**src/rtl/cond_unit.sv**
```systemverilog
// Condition-check and flag stage: holds NZCV, evaluates the IR condition once per
// instruction, gates decoder write strobes and counts executed/annulled instructions.
module cond_unit #(
    parameter int unsigned CNT_W = 16
) (
    input  logic             clk,
    input  logic             reset,
    input  logic             IRWrite,
    input  logic [3:0]       Cond,
    input  logic [3:0]       ALUFlags,
    input  logic [1:0]       FlagW,
    input  logic             PCS,
    input  logic             NextPC,
    input  logic             RegW,
    input  logic             RegWHi,
    input  logic             MemW,
    output logic             PCWrite,
    output logic             RegWrite,
    output logic             RegWriteHi,
    output logic             MemWrite,
    output logic             CondEx,
    output logic [3:0]       Flags,
    output logic [CNT_W-1:0] ExecCount,
    output logic [CNT_W-1:0] SkipCount
);

    typedef enum logic {
        S_HOLD = 1'b0,
        S_PEND = 1'b1
    } state_t;

    state_t             state_q, state_d;
    logic               cond_ex_q, cond_ex_d;
    logic [3:0]         flags_q, flags_d;
    logic [CNT_W-1:0]   exec_q, exec_d;
    logic [CNT_W-1:0]   skip_q, skip_d;
    logic               cond_pass_c;
    logic               gate_c;

    // ARM condition table over {N,Z,C,V}; 1111 is treated as always.
    function automatic logic cond_eval(input logic [3:0] cond, input logic [3:0] f);
        logic n, z, c, v;
        logic r;
        {n, z, c, v} = f;
        unique case (cond)
            4'b0000: r = z;
            4'b0001: r = !z;
            4'b0010: r = c;
            4'b0011: r = !c;
            4'b0100: r = n;
            4'b0101: r = !n;
            4'b0110: r = v;
            4'b0111: r = !v;
            4'b1000: r = c & !z;
            4'b1001: r = !c | z;
            4'b1010: r = (n == v);
            4'b1011: r = (n != v);
            4'b1100: r = !z & (n == v);
            4'b1101: r = z | (n != v);
            default: r = 1'b1;
        endcase
        return r;
    endfunction

    assign cond_pass_c = cond_eval(Cond, flags_q);

    always_ff @(posedge clk) begin
        if (!reset) begin
            state_q   <= S_HOLD;
            cond_ex_q <= 1'b0;
            flags_q   <= 4'b0000;
            exec_q    <= '0;
            skip_q    <= '0;
        end else begin
            state_q   <= state_d;
            cond_ex_q <= cond_ex_d;
            flags_q   <= flags_d;
            exec_q    <= exec_d;
            skip_q    <= skip_d;
        end
    end

    // Evaluation happens only in PEND; flags move only while an executed instruction holds.
    always_comb begin
        state_d   = IRWrite ? S_PEND : S_HOLD;
        cond_ex_d = cond_ex_q;
        flags_d   = flags_q;
        exec_d    = exec_q;
        skip_d    = skip_q;
        if (state_q == S_PEND) begin
            cond_ex_d = cond_pass_c;
            if (cond_pass_c) begin
                if (exec_q != '1) exec_d = exec_q + CNT_W'(1);
            end else begin
                if (skip_q != '1) skip_d = skip_q + CNT_W'(1);
            end
        end else if (cond_ex_q && !IRWrite) begin
            if (FlagW[1]) flags_d[3:2] = ALUFlags[3:2];
            if (FlagW[0]) flags_d[1:0] = ALUFlags[1:0];
        end
    end

    assign gate_c     = reset & cond_ex_q;
    assign PCWrite    = reset & (NextPC | (PCS & cond_ex_q));
    assign RegWrite   = RegW & gate_c;
    assign RegWriteHi = RegWHi & gate_c;
    assign MemWrite   = MemW & gate_c;
    assign CondEx     = cond_ex_q;
    assign Flags      = flags_q;
    assign ExecCount  = exec_q;
    assign SkipCount  = skip_q;

endmodule

```
**config.mk**
```make
export PLATFORM = asap7
export DESIGN_NAME = cond_unit
export DESIGN_NICKNAME = d
export VERILOG_FILES = /design/src/rtl/cond_unit.sv
export SDC_FILE = /design/constraint.sdc
export NUM_CORES = 1
export LEC_CHECK = 0
export BUFFER_PORTS_ARGS = -buffer_cell BUFx2_ASAP7_75t_R
export CAP_MARGIN = 25
export CORE_UTILIZATION = 38
export CORNER = TC
export DETAILED_ROUTE_END_ITERATION = 10
export GPL_TIMING_DRIVEN = 0
export HOLD_SLACK_MARGIN = 3.0
export PLACE_DENSITY = 0.71
export RECOVER_POWER = 50
export SYNTH_ARGS = -nofsm -noshare
export SYNTH_HDL_FRONTEND = slang
export SYNTH_SLANG_ARGS = --single-unit
export TNS_END_PERCENT = 100
```
**constraint.sdc**
```tcl
# times in ps, capacitances in fF
create_clock -name clk -period 531 [get_ports clk]
set_clock_uncertainty 20 [all_clocks]
set_input_delay 26.55 -clock clk [delete_from_list [all_inputs] [get_ports clk]]
set_output_delay 26.55 -clock clk [all_outputs]
set_load 10 [all_outputs]
```
==> results.py, run 1 <==
metrics = {
    "synthesis": {
        "yosysMostFrequentCell": "INVx1",
        "yosysSeqAreaShare_pct": 33.9,
        "synth_commonest_cells": "INVx1 (43), DFFHQNx1 (38), AO21x1 (21)",
        "ys_ff_latch": 38,
        "syn_nets": 291,
        "async_flop_share_pct": 0,
        "synth_top_area_share_pct": 33.9,
        "yosysTopAreaCell": "DFFHQNx1",
        "synth_cells": 273,
        "synth_area_per_cell_um2": 0.120,
        "ys.flop_type": "DFFHQNx1",
        "yosysUniqueCellTypes": 26,
        "ys_top_cells_by_area": "DFFHQNx1 (34%), OAI21x1 (6.8%), INVx1 (5.8%)",
        "syn_area_um2": 32.7,
        "yosys_warnings": 1,
    },
    "die": {
        "dieArea_um2": 127,
        "die_y_um": 11.3,
        "start_util_pct": 38.5,
        "ios": 59,
        "core_area_um2": 84.8,
        "die_w_um": 11.3,
        "fp-row-count": 34,
    },
    "route": {
        "m2_length_um": 265,
        "antenna_left": 0,
        "vias_per_cell": 6.64,
        "routed_wl_um": 728,
        "wl_m4_um": 65,
        "wl_m3_um": 372,
        "avgRoutedWirePerCell_um": 1.73,
        "route.detailed.drc": 0,
        "firstDrtPassIters": 3,
        "drt_iter0_drc": 79,
        "vias": 2794,
    },
    "cells_and_area": {
        "synthToLayoutAreaGrowth_pct": 24.1,
        "antenna_cells": 0,
        "fin_nets": 372,
        "final_core_util_pct": 47.8,
        "drive_above_1_share_pct": 36.5,
        "fillCellCount": 458,
    },
    "critical_path": {
        "rrSetupSlack_ps": 170,
        "crit_path_start_kind": "flip-flop",
        "worst_setup_path_end_kind": "flip-flop",
        "path_max_fanout": 10,
        "worst_ep_required_time_ps": 551,
        "worstSetupPathType": "reg2reg",
        "worstPathArrival_ps": 381,
    },
    "job": {
        "maxCapViolCount": 0,
    },
    "clock_tree": {
        "cts_tree": "done",
        "cts_root_buffer": "BUFx2",
        "htreeDepth": 2,
        "cts-resized-gates": 0,
        "numClockSinks": 38,
        "clkTransAtPathRegs_ps": 35,
        "postCtsSetupRepairBufs": 0,
        "cts_buffers": 5,
        "clockBufferDepth": 2,
        "clkLatencyLatePin_ps": 53,
    },
    "global_routing": {
        "gr-usage-all-layers_pct": 7.09,
        "grt_pass1_vias": 2689,
        "grt.overflow.total": 0,
        "grt_max_degree": 11,
        "grt_pass1_wl_um": 1170,
    },
    "sta": {
        "drv_slew": 0,
        "finalCriticalPeriod_ps": 361,
        "fmax_ghz": 2.77,
        "finalHoldViolCount": 0,
        "tns_ps": 0,
        "rsz0062_at_grt": "no",
        "slew-limit-headroom_pct": 68.5,
        "worst_slack_ps": 170,
        "setup_viol": 0,
        "fin_crit_sh_pct": 67.9,
        "worst_slew_pin_slew_ps": 101,
    },
    "power_and_ir_drop": {
        "pwr_density_cell_nw_per_um2": 3910,
        "power_mw": 0.159,
        "irDropWorstVdd_uv": 1120,
        "leakagePower_nw": 37.6,
    },
    "placed_design": {
        "numPortBuffers": 57,
        "dp_hpwl_um": 540,
        "dp_slack_ps": 174,
        "gp_congestion": 0.546,
    },
    "worst_hold_path": {
        "hp-class": "in2reg",
    },
    "run_status": {
        "status": "finished clean",
    },
}
[per-stage QoR]
step	instance area [um2]	std cells	hold WS, ps
global route	40.5	421	8.51
global placement	38.8	398	31.1
detailed placement	38.8	398	31.5
floorplan	32.7	273	12.6
CTS	40.5	420	3.16
finish	40.5	421	9.97
[registers in the layout, indices dropped and copies added, names as in the netlist]
register   count
CondEx         1
ExecCount     16
Flags          4
SkipCount     16
state_q        1
[worst max-delay path, cell delays in order (launching register included)]
cell      delay, ps
DFFHQNx1         75
OR5x1            56
OR4x2            61
NOR2x1           25
BUFx3            31
OR3x1            28
OR3x1            25
AND3x1           26
[final timing paths]
path                                      end  cells past startpoint          start
worst max register to register   SkipCount[5]                      7   SkipCount[1]
worst max-delay path             SkipCount[5]                      7   SkipCount[1]
worst min register to register  SkipCount[15]                      1  SkipCount[15]
worst min-delay path                 Flags[3]                      4       FlagW[1]
[placed cells by master, fill, tap and decap left out]
cell type	count
BUFx2	89
INVx1	43
DFFHQNx1	38
AO21x1	21
AND3x1	19
OAI21x1	19
OR4x1	18
OA211x2	16
OR3x1	15
OR5x1	13
NAND2x1	11
NOR2x1	11
AOI21x1	9
AND2x2	5
BUFx3	5
AO211x2	3
OA21x2	3
OR2x2	3
NOR3x1	3
AND5x1	2
XOR2x2	1
XNOR2x1	1
OR4x2	1
BUFx6f	1
NOR2x2	1
NAND3x1	1
BUFx4f	1
[repair_timing]
action,4_1_cts,5_1_grt
endpoints found under the setup margin,0,0
hold buffers,16,1
hold endpoints to repair,11,1
[cells by family after synthesis]
logic type             Yosys count  synth area share [%]
buffers and inverters           59                  9.77
AO/OA/AOI/OAI                   71                  24.4
flip-flops                      38                  33.9
AND/OR/NAND/NOR                103                  30.9
XOR/XNOR                         2                  1.03
[layout make-up]
type                            instances  area (um2)  area share (%)
Multi-Input combinational cell        176        18.4            45.4
Inverter                               43        1.88            4.64
Tap cell                               68        1.98            4.89
Clock buffer                            6       0.481            1.19
Timing Repair Buffer                   74        5.39            13.3
Sequential cell                        38        11.1            27.3
Buffer                                 16        1.31            3.24
[power by group]
group / internal [mW] / total [mW] / switching (mW) / leakage, nW
Clock: 0.0131 / 0.0401 / 0.0270 / 0.477
Combinational: 0.0115 / 0.0322 / 0.0207 / 28.8
Sequential: 0.0852 / 0.0863 / 0.00110 / 8.34
Total: 0.110 / 0.159 / 0.0488 / 37.6
[routing by layer]
metal,share of wire (%),track usage [%],vias to the layer above
M1,-,-,1129
M2,36,14.7,1469
M7,0,0,-
M3,51,15.2,152
M5,3.3,1.68,0
M6,0,0,0
M4,8.9,2.68,44
Power figures use the tool's default switching activity.
==> run 2: changes to the inputs <==
--- a/config.mk
+++ b/config.mk
@@ -12,7 +12,7 @@
 export DETAILED_ROUTE_END_ITERATION = 10
 export GPL_TIMING_DRIVEN = 0
 export HOLD_SLACK_MARGIN = 3.0
-export PLACE_DENSITY = 0.71
+export PLACE_DENSITY = 0.73
 export RECOVER_POWER = 50
 export SYNTH_ARGS = -nofsm -noshare
 export SYNTH_HDL_FRONTEND = slang
==> constraint.sdc (replaced) <==
# times in ps, capacitances in fF
create_clock -name clk -period 300 [get_ports clk]
set_clock_uncertainty 20 [all_clocks]
set_input_delay 15 -clock clk [delete_from_list [all_inputs] [get_ports clk]]
set_output_delay 15 -clock clk [all_outputs]
set_load 10 [all_outputs]
==> run 2 against run 1 <==
Effect of this change: register-to-register slack lost 200 ps; non-clock buffer count increased by 36; combinational power rose by 120%; critical endpoint is now SkipCount[11]; die area is the same; clock power grew to 3.5 times the previous value; sequential cell count stayed put; global-route usage is 0.47 points higher; the flow now finishes with violations (setup timing); count of clock-buffer cells in the layout is 1 higher; power grew 130%; first-iteration DRC count is 20% lower; maximum frequency rose by 9.1%; via count up 8.9%.
==> results.py, run 2 (same netlist as run 1, synthesis figures left out) <==
metrics = {
    "run_status": {
        "status": "finished with violations",
        "violations": "setup timing",
    },
    "sta": {
        "finalHoldViolCount": 0,
        "fmax_ghz": 3.03,
        "fin_crit_sh_pct": 110,
        "hold_slack_ps": 7.45,
        "worst_slew_pin_slew_ps": 64.1,
        "rsz0062_at_grt": "yes",
        "worst_slack_ps": -30.6,
        "drv_slew": 0,
        "setup_viol": 31,
        "tns_ps": -592,
        "finalCriticalPeriod_ps": 331,
        "slew-limit-headroom_pct": 80.0,
    },
    "clock_tree": {
        "cts_buffers": 5,
        "htreeDepth": 2,
        "cts_root_buffer": "BUFx2",
        "numClockSinks": 38,
        "clkTransAtPathRegs_ps": 42,
        "cts_tree": "done",
        "clkLatencyLatePin_ps": 57,
        "clockBufferDepth": 2,
    },
    "worst_hold_path": {
        "hp-class": "in2reg",
        "min_from": "reset",
    },
    "global_routing": {
        "grt_max_degree": 14,
        "grt.overflow.total": 0,
        "gr-usage-all-layers_pct": 7.56,
        "grt_pass1_vias": 2875,
        "grt_pass1_wl_um": 1240,
    },
    "placed_design": {
        "numPortBuffers": 57,
        "dp_slack_ps": -51.9,
        "dp_hpwl_um": 543,
        "gp_congestion": 0.560,
        "placed_cells": 398,
    },
    "critical_path": {
        "worstPathArrival_ps": 366,
        "r2r_start": "Flags[3]",
        "worst_setup_path_end_kind": "flip-flop",
        "crit_path_start_kind": "flip-flop",
        "worstSetupPathType": "reg2reg",
        "worst_ep_required_time_ps": 335,
        "path_max_fanout": 7,
        "crit_path_start": "Flags[3]",
    },
    "power_and_ir_drop": {
        "leakagePower_nw": 47.2,
        "switchingPower_mw": 0.0981,
        "clkPwrFrac_pct": 38.7,
        "swShare_pct": 26.9,
        "pwr_density_cell_nw_per_um2": 7970,
        "pwr-share-comb_pct": 19.7,
        "power_mw": 0.364,
        "seqPwrFrac_pct": 41.6,
        "irDropWorstVdd_uv": 3830,
        "p_int_mw": 0.266,
    },
    "route": {
        "route.detailed.drc": 0,
        "firstDrtPassIters": 3,
        "m2_length_um": 278,
        "wl_m3_um": 392,
        "drt_iter0_drc": 63,
        "wl_m4_um": 82,
        "avgRoutedWirePerCell_um": 1.70,
        "vias": 3043,
        "routed_wl_um": 781,
        "antenna_left": 0,
        "vias_per_cell": 6.63,
    },
    "cells_and_area": {
        "fillCellCount": 467,
        "fin_nets": 408,
        "instances_no_fill": 459,
        "final_common_cell": "BUFx2",
        "layout_common_cells": "BUFx2 (99), INVx1 (41), DFFHQNx1 (38), AO21x1 (21), BUFx3 (21)",
        "antenna_cells": 0,
        "seqCellArea_um2": 11.1,
        "synthToLayoutAreaGrowth_pct": 39.9,
        "multi_input_area_um2": 18.9,
        "drive_above_1_share_pct": 44.2,
    },
    "die": {
        "start_util_pct": 38.5,
        "ios": 59,
        "core_area_um2": 84.8,
        "dieArea_um2": 127,
        "die_w_um": 11.3,
        "die_y_um": 11.3,
        "fp-row-count": 34,
    },
    "job": {
        "maxCapViolCount": 0,
    },
}
run 2: cell types whose count changed in the layout (fill, tap and decap cells not counted), sizes merged:
cell  before  now
BUF       96  133
INV       43   44
run 2: final cells by class:
type	count	share of cell area [%]
Multi-Input combinational cell	176	41.3
Timing Repair Buffer	111	19.1
Tap cell	68	4.34
Buffer	15	3.89
Clock buffer	7	2.71
Clock inverter	1	0.159
Sequential cell	38	24.2
Inverter	43	4.21
run 2: power groups by stage:
stage / combinational (mW) / clock [mW] / sequential, mW
floorplan: 0.0458 / 0 / 0.159
global placement: 0.0579 / 0 / 0.159
detailed placement: 0.0582 / 0 / 0.160
CTS: 0.0704 / 0.141 / 0.152
global route: 0.0741 / 0.145 / 0.152
finish: 0.0716 / 0.141 / 0.152
run 2: timing repair:
item | CTS | global route
endpoints found under the setup margin | 33 | 33
pin swaps | 15 | 12
setup buffers | 30 | 3
gates cloned | 0 | 1
resized for setup | 5 | 7
hold buffers | 21 | 0
hold endpoints to repair | 14 | 0
run 2: path summary, 6_finish.rpt:
kind / slack, ps / cells after the start / to
setup / recovery: -31 / 7 / SkipCount[11]
hold / removal: 7 / 6 / ExecCount[8]
setup reg to reg: -31 / 7 / SkipCount[11]
hold reg to reg: 36 / 1 / SkipCount[15]
run 2: layer usage:
layer  global-route usage, %  share of wire (%)  vias up
M7                         0                  0        -
M6                         0                  0        0
M5                      2.61                3.5        0
M4                      3.23                 10       37
M3                      15.5                 50      188
M2                      15.5                 36     1616
M1                         -                  -     1202
run 2: worst max-delay path: stages, from the launching register on:
cell and delay, ps:
DFFHQNx1 62, XOR2x2 38, XNOR2x1 25, OA21x2 25, OR5x1 48, BUFx6f 27
OR4x1 49, OA211x2 35
run 2: stage by stage:
step                      utilization, %  area, um2
after floorplan                        -       33.3
after global placement              46.5       39.4
after detailed placement            46.5       39.4
after CTS                           53.3       45.2
after global routing                53.9       45.7
final                               53.9       45.7
==> run 3: changes to the inputs <==
--- a/config.mk
+++ b/config.mk
@@ -14,6 +14,7 @@
 export HOLD_SLACK_MARGIN = 3.0
 export PLACE_DENSITY = 0.73
 export RECOVER_POWER = 50
+export SETUP_SLACK_MARGIN = 10.0
 export SYNTH_ARGS = -nofsm -noshare
 export SYNTH_HDL_FRONTEND = slang
 export SYNTH_SLANG_ARGS = --single-unit
==> constraint.sdc (replaced) <==
# times in ps, capacitances in fF
create_clock -name clk -period 300 [get_ports clk]
set_clock_uncertainty 20 [all_clocks]
set_input_delay 90 -clock clk [delete_from_list [all_inputs] [get_ports clk]]
set_output_delay 90 -clock clk [all_outputs]
set_load 10 [all_outputs]
==> run 3 against run 2 <==
Effect of this change: utilization rose by 3.9 points; highest routed layer unchanged; design area rose by 7.2%; critical endpoint unchanged; largest power group unchanged; power fell by 12%; the flow still finishes with violations (setup timing); global-route usage rose by 0.42 points; sequential share of layout area fell by 1.6 points.
==> results.py, run 3 (same netlist as run 1, synthesis figures left out) <==
metrics = {
    "cells_and_area": {
        "layout_common_cells": "BUFx3 (57), BUFx2 (42), DFFHQNx1 (37), INVx1 (26), BUFx6f (24)",
        "antenna_cells": 0,
        "fin_area_um2": 49.0,
        "synthToLayoutAreaGrowth_pct": 50.0,
        "drive_above_1_share_pct": 49.2,
        "fin_nets": 411,
        "final_core_util_pct": 57.8,
        "fillCellCount": 433,
        "final_common_cell": "BUFx3",
    },
    "critical_path": {
        "r2r_cells": 7,
        "worst_setup_path_end_kind": "flip-flop",
        "worstSetupPathType": "reg2reg",
        "regToRegEndpoint": "SkipCount[11]",
        "crit_path_start_kind": "flip-flop",
        "worstPathArrival_ps": 372,
        "rrSetupSlack_ps": -36,
        "path_max_fanout": 8,
        "worst_ep_required_time_ps": 335,
        "r2r_start": "Flags[0]",
    },
    "global_routing": {
        "grt.overflow.total": 0,
        "grt_pass1_wl_um": 1300,
        "gr-usage-all-layers_pct": 7.98,
        "grt_max_degree": 12,
        "grt_pass1_vias": 2858,
    },
    "power_and_ir_drop": {
        "leakagePower_nw": 59.0,
        "power_mw": 0.320,
        "pwr_density_cell_nw_per_um2": 6530,
        "irDropWorstVdd_uv": 2100,
    },
    "run_status": {
        "violations": "setup timing",
        "status": "finished with violations",
    },
    "sta": {
        "fin_crit_sh_pct": 112,
        "slew-limit-headroom_pct": 83.3,
        "finalHoldViolCount": 0,
        "worst_slew_pin_slew_ps": 53.3,
        "rsz0062_at_grt": "yes",
        "worst_slack_ps": -36.4,
        "finalCriticalPeriod_ps": 336,
        "setup_viol": 37,
        "fmax_ghz": 2.97,
        "drv_slew": 0,
    },
    "route": {
        "avgRoutedWirePerCell_um": 1.80,
        "highest_layer": "M5",
        "wl_m3_um": 411,
        "m2_length_um": 300,
        "antenna_left": 0,
        "wl_m4_um": 90,
        "routed_wl_um": 833,
        "drt_iter0_drc": 79,
        "firstDrtPassIters": 2,
        "vias": 3023,
        "vias_per_cell": 6.54,
        "route.detailed.drc": 0,
    },
    "die": {
        "die_y_um": 11.3,
        "die_w_um": 11.3,
        "core_area_um2": 84.8,
        "ios": 59,
        "fp-row-count": 34,
        "dieArea_um2": 127,
        "start_util_pct": 38.5,
    },
    "worst_hold_path": {
        "holdPathStages": 2,
        "min_to": "state_q",
        "hp-class": "in2reg",
        "min_from": "IRWrite",
    },
    "clock_tree": {
        "cts_root_buffer": "BUFx2",
        "ctsHoldBuffers": 0,
        "clkTransAtPathRegs_ps": 37,
        "clkLatencyLatePin_ps": 55,
        "htreeDepth": 2,
        "clockBufferDepth": 2,
        "cts_buffers": 5,
        "numClockSinks": 38,
        "cts_tree": "done",
    },
    "placed_design": {
        "dp_slack_ps": -75.4,
        "dp_hpwl_um": 563,
        "place_area_um2": 39.8,
        "gp_congestion": 0.519,
        "numPortBuffers": 57,
    },
    "job": {
        "maxCapViolCount": 0,
    },
}
## run 3: critical path: stages (launching register included)
cell	delay, ps
DFFHQNx1	67
XOR2x2	46
OAI21x1	16
AND5x1	25
OR5x1	53
BUFx6f	27
OR4x1	48
OA211x2	35
## run 3: metrics by stage
step                setup TNS [ps]  std cells  hold WS (ps)
global route                 -1195        462          27.4
CTS                           -970        440          28.4
detailed placement           -2373        398          37.7
global placement             -2304        398          37.6
floorplan                    -1355        273          34.7
finish                        -922        462          29.6
## run 3: final cells by class
type | instances | area [um2] | share of cell area (%)
Timing Repair Buffer | 114 | 11.6 | 23.7
Buffer | 15 | 2.22 | 4.52
Clock buffer | 8 | 0.758 | 1.55
Inverter | 43 | 2.19 | 4.46
Sequential cell | 38 | 11.1 | 22.6
Tap cell | 68 | 1.98 | 4.05
Multi-Input combinational cell | 176 | 19.2 | 39.1
## run 3: power breakdown
part	total, mW	internal [mW]	switching, mW
Clock	0.0913	0.0401	0.0511
Combinational	0.0771	0.0352	0.0418
Sequential	0.152	0.151	0.00118
Total	0.320	0.226	0.0941
## run 3: repair_timing
action | 4_1_cts | 5_1_grt
setup buffers | 33 | 27
gates resized for setup | 84 | 46
gates cloned | 1 | 0
pin swaps | 19 | 12
endpoints found under the setup margin | 60 | 67
## run 3: worst max-delay path by stage
stage          slack (ps)  cells after the start  startpoint             to
2_1_floorplan         -52                      8     Cond[2]  SkipCount[11]
3_3_place_gp          -75                      8     Cond[3]  SkipCount[11]
3_5_place_dp          -75                      8     Cond[3]  SkipCount[11]
4_1_cts               -36                      7    Flags[0]  SkipCount[11]
5_1_grt               -41                      8    Flags[0]   ExecCount[8]
6_report              -36                      7    Flags[0]  SkipCount[11]
## run 3: layer usage
layer / GRT usage (%) / up-vias
M7: 0 / -
M6: 0 / 0
M5: 2.82 / 0
M4: 3.23 / 28
M3: 16.0 / 192
M2: 16.8 / 1596
M1: - / 1207
